### src/rtl/gray_tracker.sv
// gray_tracker
//   Receive-side tracker for a Gray-coded counter. On each En strobe the
//   Gray input is decoded to binary. Each accepted sample must either repeat
//   the last value or advance it by exactly +1. The block counts wrap-arounds
//   and raises a sticky error on any illegal jump.
//
//   Ports:
//     Clk       clock, rising edge
//     Reset     synchronous, active-high reset (has priority over En)
//     En        sample strobe
//     GrayIn    Gray-coded count [WIDTH]
//     Binary    registered decode of the last accepted sample [WIDTH]
//     Step      one-cycle pulse after a legal +1 advance
//     Wraps     saturating count of all-ones -> zero advances [WRAP_W]
//     Overflow  sticky: at least one wrap since reset
//     Locked    tracker holds a valid reference value
//     Error     sticky: an illegal transition was seen
//
//   Optional feature macro: GRAY_TRACKER_RESYNC_EN
//     defined   : the first En sample after a fault re-locks onto the input
//                 (Error stays set)
//     undefined : the fault state is terminal until Reset
module gray_tracker #(
  parameter int WIDTH  = 3,
  parameter int WRAP_W = 4
) (
  input  logic              Clk,
  input  logic              Reset,
  input  logic              En,
  input  logic [WIDTH-1:0]  GrayIn,
  output logic [WIDTH-1:0]  Binary,
  output logic              Step,
  output logic [WRAP_W-1:0] Wraps,
  output logic              Overflow,
  output logic              Locked,
  output logic              Error
);

  typedef enum logic [1:0] {UNLOCKED, LOCKED, FAULT} state_t;

  state_t             state, state_nxt;
  logic [WIDTH-1:0]   dec, diff;
  logic [WIDTH-1:0]   bin_nxt;
  logic [WRAP_W-1:0]  wraps_nxt;
  logic               step_nxt, ovf_nxt, err_nxt;
  logic               rep, adv;

  // Each binary bit is the XOR of this Gray bit and every higher Gray bit.
  // Writing it as a reduction avoids a chained dependency through dec.
  for (genvar i = 0; i < WIDTH; i++) begin : g_dec
    assign dec[i] = ^(GrayIn >> i);
  end

  // Forward distance from the reference value, taken modulo 2^WIDTH.
  // A -1 step therefore appears as all ones and is classed as illegal.
  assign diff = dec - Binary;
  assign rep  = (diff == '0);
  assign adv  = (diff == WIDTH'(1));

  assign Locked = (state == LOCKED);

  // state register
  always_ff @(posedge Clk) begin
    if (Reset) state <= UNLOCKED;
    else       state <= state_nxt;
  end

  // next state
  always_comb begin
    state_nxt = state;
    case (state)
      UNLOCKED: if (En) state_nxt = LOCKED;
      LOCKED:   if (En && !rep && !adv) state_nxt = FAULT;
      FAULT: begin
`ifdef GRAY_TRACKER_RESYNC_EN
        if (En) state_nxt = LOCKED;
`else
        state_nxt = FAULT;
`endif
      end
      default:  state_nxt = UNLOCKED;
    endcase
  end

  // output next values; everything holds unless a sample changes it
  always_comb begin
    bin_nxt   = Binary;
    step_nxt  = 1'b0;
    wraps_nxt = Wraps;
    ovf_nxt   = Overflow;
    err_nxt   = Error;
    case (state)
      UNLOCKED: if (En) bin_nxt = dec;
      LOCKED: begin
        if (En) begin
          if (adv) begin
            bin_nxt  = dec;
            step_nxt = 1'b1;
            if (Binary == '1) begin
              ovf_nxt = 1'b1;
              if (Wraps != '1) wraps_nxt = Wraps + WRAP_W'(1);
            end
          end else if (!rep) begin
            // Binary keeps the last good value
            err_nxt = 1'b1;
          end
        end
      end
      FAULT: begin
`ifdef GRAY_TRACKER_RESYNC_EN
        if (En) bin_nxt = dec;
`endif
      end
      default: ;
    endcase
  end

  // output registers
  always_ff @(posedge Clk) begin
    if (Reset) begin
      Binary   <= '0;
      Step     <= 1'b0;
      Wraps    <= '0;
      Overflow <= 1'b0;
      Error    <= 1'b0;
    end else begin
      Binary   <= bin_nxt;
      Step     <= step_nxt;
      Wraps    <= wraps_nxt;
      Overflow <= ovf_nxt;
      Error    <= err_nxt;
    end
  end

endmodule

### config.mk
export PLATFORM = asap7
export DESIGN_NAME = gray_tracker
export DESIGN_NICKNAME = d
export VERILOG_FILES = /design/src/rtl/gray_tracker.sv
export SDC_FILE = /design/constraint.sdc
export NUM_CORES = 1
export LEC_CHECK = 0
export BUFFER_PORTS_ARGS = -buffer_cell BUFx2_ASAP7_75t_R
export CORE_AREA = 1.5 1.5 6.3 6.5
export CORNER = BC
export DETAILED_ROUTE_END_ITERATION = 8
export DIE_AREA = 0 0 7.8 8
export HOLD_SLACK_MARGIN = 3.0
export PLACE_DENSITY = 0.76
export SYNTH_ARGS = -nofsm -noshare
export SYNTH_HDL_FRONTEND = slang
export SYNTH_SLANG_ARGS = --single-unit
### constraint.sdc
# times in ps, capacitances in fF
create_clock -name Clk -period 280 [get_ports Clk]
set_input_delay 14 -clock Clk [delete_from_list [all_inputs] [get_ports Clk]]
set_output_delay 14 -clock Clk [all_outputs]
set_load 2 [all_outputs]
==> summary.txt, run 1 <==
min-delay worst type - input pin to flop
fmax - 4.46 GHz
Setup Skew - 1.70 ps
Static Leakage - 0.00704 uW
Distinct cells, synth - 24
Post-Route Setup TNS - 0 ps
HPWL Detailed - 144 um
Critical Path Start - Binary[0]$_SDFFE_PP0P_
initial DRC count - 8
CTS tree - done
DRC - 0
final worst slack - 55.8 ps
yosys warns - 1
via count - 697
Sequential Area - 3.50 um^2
core area - 23.1 um^2
Mapped Area - 9.71 um^2
register area share after synthesis - 36.0%
Avg Synthesized Cell Area - 0.128 um^2
Initial Utilization - 42.0%
r2r setup slk - 56 ps
first-pass GRT wire length - 278 um
RSZ-0062 raised after global routing - no
Power Density - 14000 nW/um^2
design area - 12.2 um^2
largest net degree at the start of global routing - 12
ant diodes - 0
status - finished clean
GPL Wtd Cong - 0.457
area of the multi-input gates - 5.48 um^2
H-tree levels - 1
Final Non-Filler Cells - 132
Final Hold Fails - 0
row count - 18
Longest Clk Path Bufs - 2
filler instances - 146
FF-to-FF End - Wraps[3]$_SDFFE_PP0P_
CP endpoint - Wraps[3]$_SDFFE_PP0P_
Final ANT Viol Nets - 0
dpl ws - 19.5 ps
Slew @ Worst Pin - 43.0 ps
depth of the most critical reg-to-reg path - 7
drt total wl - 164 um
Startpoint Class - flop
io pins - 17
Layout area overhead - 26.0%
post-CTS setup buffer count - 0
full die area - 62.4 um^2
clock slew at reported path FFs - 16 ps
critical path peak fanout - 5
All-Layer GR Usage - 3.45%
vias in the first global route - 699
Setup CP Type - flop to flop
commonest non-fill, non-tap cell in the layout - BUFx2
DR vias/cell - 5.28
drt first pass iters - 2
routed len/inst - 1.24 um
Worst Hold Depth - 3
commonest non-fill, non-tap cells in the layout - 20 x BUFx2, 15 x INVx1, 12 x DFFHQNx1, 6 x NOR2x1
Required @ worst endpoint - 301 ps
placed cell count - 128
part of the cycle the worst path needs - 80.1%
minimum clock period - 224 ps
Syn Nets - 83
Sink Count - 12
final setup fails - 0
Clock Latency Late Sink - 30 ps
Max IR drop VDD - 0.00624 V
# port buffers - 16
crit end category - flop
layout net count - 105
grt total ovfl - 0
Die Y - 8 um
relative slew slack - 86.6%
Slew Viols, Final - 0
Arr. time, crit path - 245 ps
number of synthesized register bits - 12
Critical R2R Launch - Binary[0]$_SDFFE_PP0P_
Mapped Cells - 76
DP Area - 11.9 um^2
clk root buf - BUFx2
max-cap violations - 0
die width - 7.80 um
CTS Buf Count - 3
share of cells above drive strength 1 - 40.6%
==> worst max-delay path: stages (launching register included) <==
cell and delay [ps]:
DFFHQNx1 51, NOR2x1 17, FAx1 20, XNOR2x2 26
XNOR2x2 28, OR3x2 31, OR4x2 33, AOI21x1 9
==> metrics by stage <==
stage	hold slack [ps]	power, uW	utilization [%]
6_report	6.02	172	53.0
5_1_grt	6.46	177	53.0
4_1_cts	6.72	172	53.0
3_5_place_dp	35.6	139	51.7
3_3_place_gp	35.5	138	51.7
2_1_floorplan	19.9	126	-
==> worst min-delay path by stage <==
stage                                   to  slack, ps  startpoint
finish              Binary[2]$_SDFFE_PP0P_          6   GrayIn[2]
global route        Binary[2]$_SDFFE_PP0P_          6   GrayIn[2]
CTS                 Binary[2]$_SDFFE_PP0P_          7   GrayIn[2]
detailed placement   Wraps[3]$_SDFFE_PP0P_         36       Reset
global placement     Wraps[3]$_SDFFE_PP0P_         35       Reset
floorplan           Binary[2]$_SDFFE_PP0P_         20   GrayIn[2]
==> kinds of logic (layout without fill, tap and decap cells) <==
group	after synthesis	count (layout)	synth area share, %
buffers and inverters	16	36	7.51
AO/OA/AOI/OAI	16	16	21.3
flip-flops	12	12	36.0
adder cells (fa/ha/maj)	1	1	2.10
AND/OR/NAND/NOR	26	26	24.5
XOR/XNOR	5	5	8.56
==> layer usage <==
layer / share of wire, % / wire, um / GRT usage (%)
M6: 0 / 0 / 0
M2: 35 / 57 / 6.71
M5: 7.3 / 12 / 2.33
M3: 49 / 80 / 6.77
M4: 7.9 / 13 / 1.08
M7: 0 / 0 / 0
==> what timing repair did <==
item | in CTS | in global routing
gates resized for setup | 0 | 0
endpoints found under the hold margin | 2 | 0
hold buffers | 1 | 0
==> flip-flops by register name, indices dropped and copies added, names as in the netlist <==
name and flops:
Step 1, Error 1, state 2, Wraps 4
Binary 3, Overflow 1
==> synthesized netlist by cell type <==
master / number / share of area, %
OR5x1: 1 / 1.2
OA211x2: 4 / 4.8
AOI211x1: 3 / 5.4
AO21x1: 1 / 0.90
BUFx2: 1 / 0.75
NOR2x1: 6 / 5.4
AOI21x1: 3 / 3.6
AND3x1: 1 / 0.90
OAI21x1: 2 / 2.4
OR4x1: 1 / 1.1
OR3x1: 5 / 4.5
AND2x2: 2 / 1.8
XNOR2x1: 2 / 3.6
AND4x1: 1 / 1.1
OA21x2: 2 / 2.1
AOI221x1: 1 / 2.1
XNOR2x2: 3 / 5.0
NAND2x1: 2 / 1.8
INVx1: 15 / 6.8
DFFHQNx1: 12 / 36
OR4x2: 1 / 1.2
OR2x2: 5 / 4.5
FAx1: 1 / 2.1
OR3x2: 1 / 1.1
==> report_power, final <==
group          internal [uW]  switching (uW)
logic                   29.6            30.3
registers               71.8            4.91
clock network           14.5            20.3
total                    116            55.5
==> cell type report <==
cell class | count | share of cell area [%]
Clock buffer | 3 | 1.79
Inverter | 15 | 5.36
Tap cell | 36 | 8.58
Multi-Input combinational cell | 48 | 44.8
Sequential cell | 12 | 28.6
Timing Repair Buffer | 18 | 10.8
Note: power is estimated with default switching activity, not from simulation.
==> run 2, diff against run 1 <==
==> constraint.sdc (replaced) <==
# times in ps, capacitances in fF
create_clock -name Clk -period 220 [get_ports Clk]
set_input_delay 11 -clock Clk [delete_from_list [all_inputs] [get_ports Clk]]
set_output_delay 11 -clock Clk [all_outputs]
set_load 2 [all_outputs]
==> summary.txt, run 2 (synthesis gave the netlist of run 1 again) <==
Setup Skew - 1.74 ps
share of cells above drive strength 1 - 45.6%
io pins - 17
clk root buf - BUFx2
ant diodes - 0
via count - 693
drt total wl - 163 um
final setup fails - 0
max-cap violations - 0
RSZ-0062 raised after global routing - no
Startpoint Class - flop
Final Non-Filler Cells - 139
Final ANT Viol Nets - 0
Die Y - 8 um
die width - 7.80 um
full die area - 62.4 um^2
Layout area overhead - 32.7%
Slew @ Worst Pin - 43.3 ps
filler instances - 125
biggest regs - Wraps x4, Binary x3, state x2
max reg flops - 4
M3 usage - 6.77%
HPWL Detailed - 143 um
crit end category - flop
Static Leakage - 0.00763 uW
M2 usage - 6.95%
Arr. time, crit path - 233 ps
CTS tree - done
row count - 18
CTS Buf Count - 3
placed cell count - 133
Post-Route Setup TNS - 0 ps
grt total ovfl - 0
fmax - 4.72 GHz
drt first pass iters - 2
vias in the first global route - 693
DP Area - 12.4 um^2
clock slew at reported path FFs - 17 ps
Power Density - 18700 nW/um^2
GPL Wtd Cong - 0.458
busiest layer in global routing - M2
H-tree levels - 1
M4 global-route usage - 0.874%
All-Layer GR Usage - 3.56%
Longest Clk Path Bufs - 2
Final Hold Fails - 0
core area - 23.1 um^2
Initial Utilization - 42.0%
Slew Viols, Final - 0
first-pass GRT wire length - 282 um
Required @ worst endpoint - 241 ps
Top reg by flops - Wraps
status - finished clean
relative slew slack - 86.5%
depth of the most critical reg-to-reg path - 7
total power draw - 242 uW
min-delay worst type - input pin to flop
Clock Latency Late Sink - 30 ps
Setup CP Type - flop to flop
DRC - 0
initial DRC count - 16
commonest non-fill, non-tap cells in the layout - 20 x BUFx2, 14 x INVx1, 12 x DFFHQNx1, 7 x BUFx3, 6 x NOR2x1
DR vias/cell - 4.99
commonest non-fill, non-tap cell in the layout - BUFx2
design area - 12.9 um^2
critical path peak fanout - 5
layout net count - 111
largest net degree at the start of global routing - 12
part of the cycle the worst path needs - 96.2%
Max IR drop VDD - 0.00695 V
# port buffers - 16
minimum clock period - 212 ps
Sink Count - 12
routed len/inst - 1.17 um
Worst Hold Depth - 4
-- run 2: cell types whose count changed in the layout (fill, tap and decap cells not counted) --
cell and change:
BUFx3 +6, BUFx4f +1, INVx1 -1, INVx2 +1
-- run 2: critical path: stages, from the launching register on --
cell and delay, ps:
DFFHQNx1 42, NOR2x1 14, FAx1 19, XNOR2x2 26
XNOR2x2 28, OR3x2 31, OR4x2 33, AOI21x1 9
-- run 2: per-stage QoR --
stage | hold WS [ps] | util [%] | setup WS, ps
floorplan | 16.9 | - | -9.46
CTS | 3.79 | 55.4 | 3.31
global placement | 32.4 | 53.6 | -15.9
global route | 4.31 | 55.8 | 3.02
detailed placement | 32.6 | 53.6 | -18.4
finish | 4.27 | 55.8 | 8.30
-- run 2: area by class of cell --
cell class              count  area [um^2]  area share [%]
flip-flops and latches     12         3.50            27.1
multi-input cells          48         5.48            42.5
well taps                  36         1.05            8.14
inverters                  15        0.671            5.20
repair buffers             24         1.85            14.4
clock buffers               4        0.335            2.60
-- run 2: path summary, 6_finish.rpt --
kind	to	startpoint	slack [ps]
worst max-delay path	Wraps[3]$_SDFFE_PP0P_	Binary[0]$_SDFFE_PP0P_	8
worst min-delay path	state[0]$_SDFFE_PP0P_	En	4
worst max register to register	Wraps[3]$_SDFFE_PP0P_	Binary[0]$_SDFFE_PP0P_	8
worst min register to register	Error$_SDFFE_PP0P_	Error$_SDFFE_PP0P_	36
-- run 2: report_power, final --
group / internal, uW / switching, uW
clock: 29.2 / 28.2
sequential: 91.3 / 5.42
combinational: 46.0 / 41.4
total: 167 / 75.0
-- run 2: timing repair --
item	CTS	global route
hold endpoints to repair	8	0
gates resized for setup	0	1
endpoints found under the setup margin	0	2
setup buffers	0	1
hold buffers	1	0
-- run 2: per-layer routing --
layer | wire, um | vias to the layer above
M1 | - | 301
M2 | 61 | 351
M3 | 82 | 26
M4 | 8 | 15
M5 | 11 | 0
M6 | 0 | 0
M7 | 0 | -
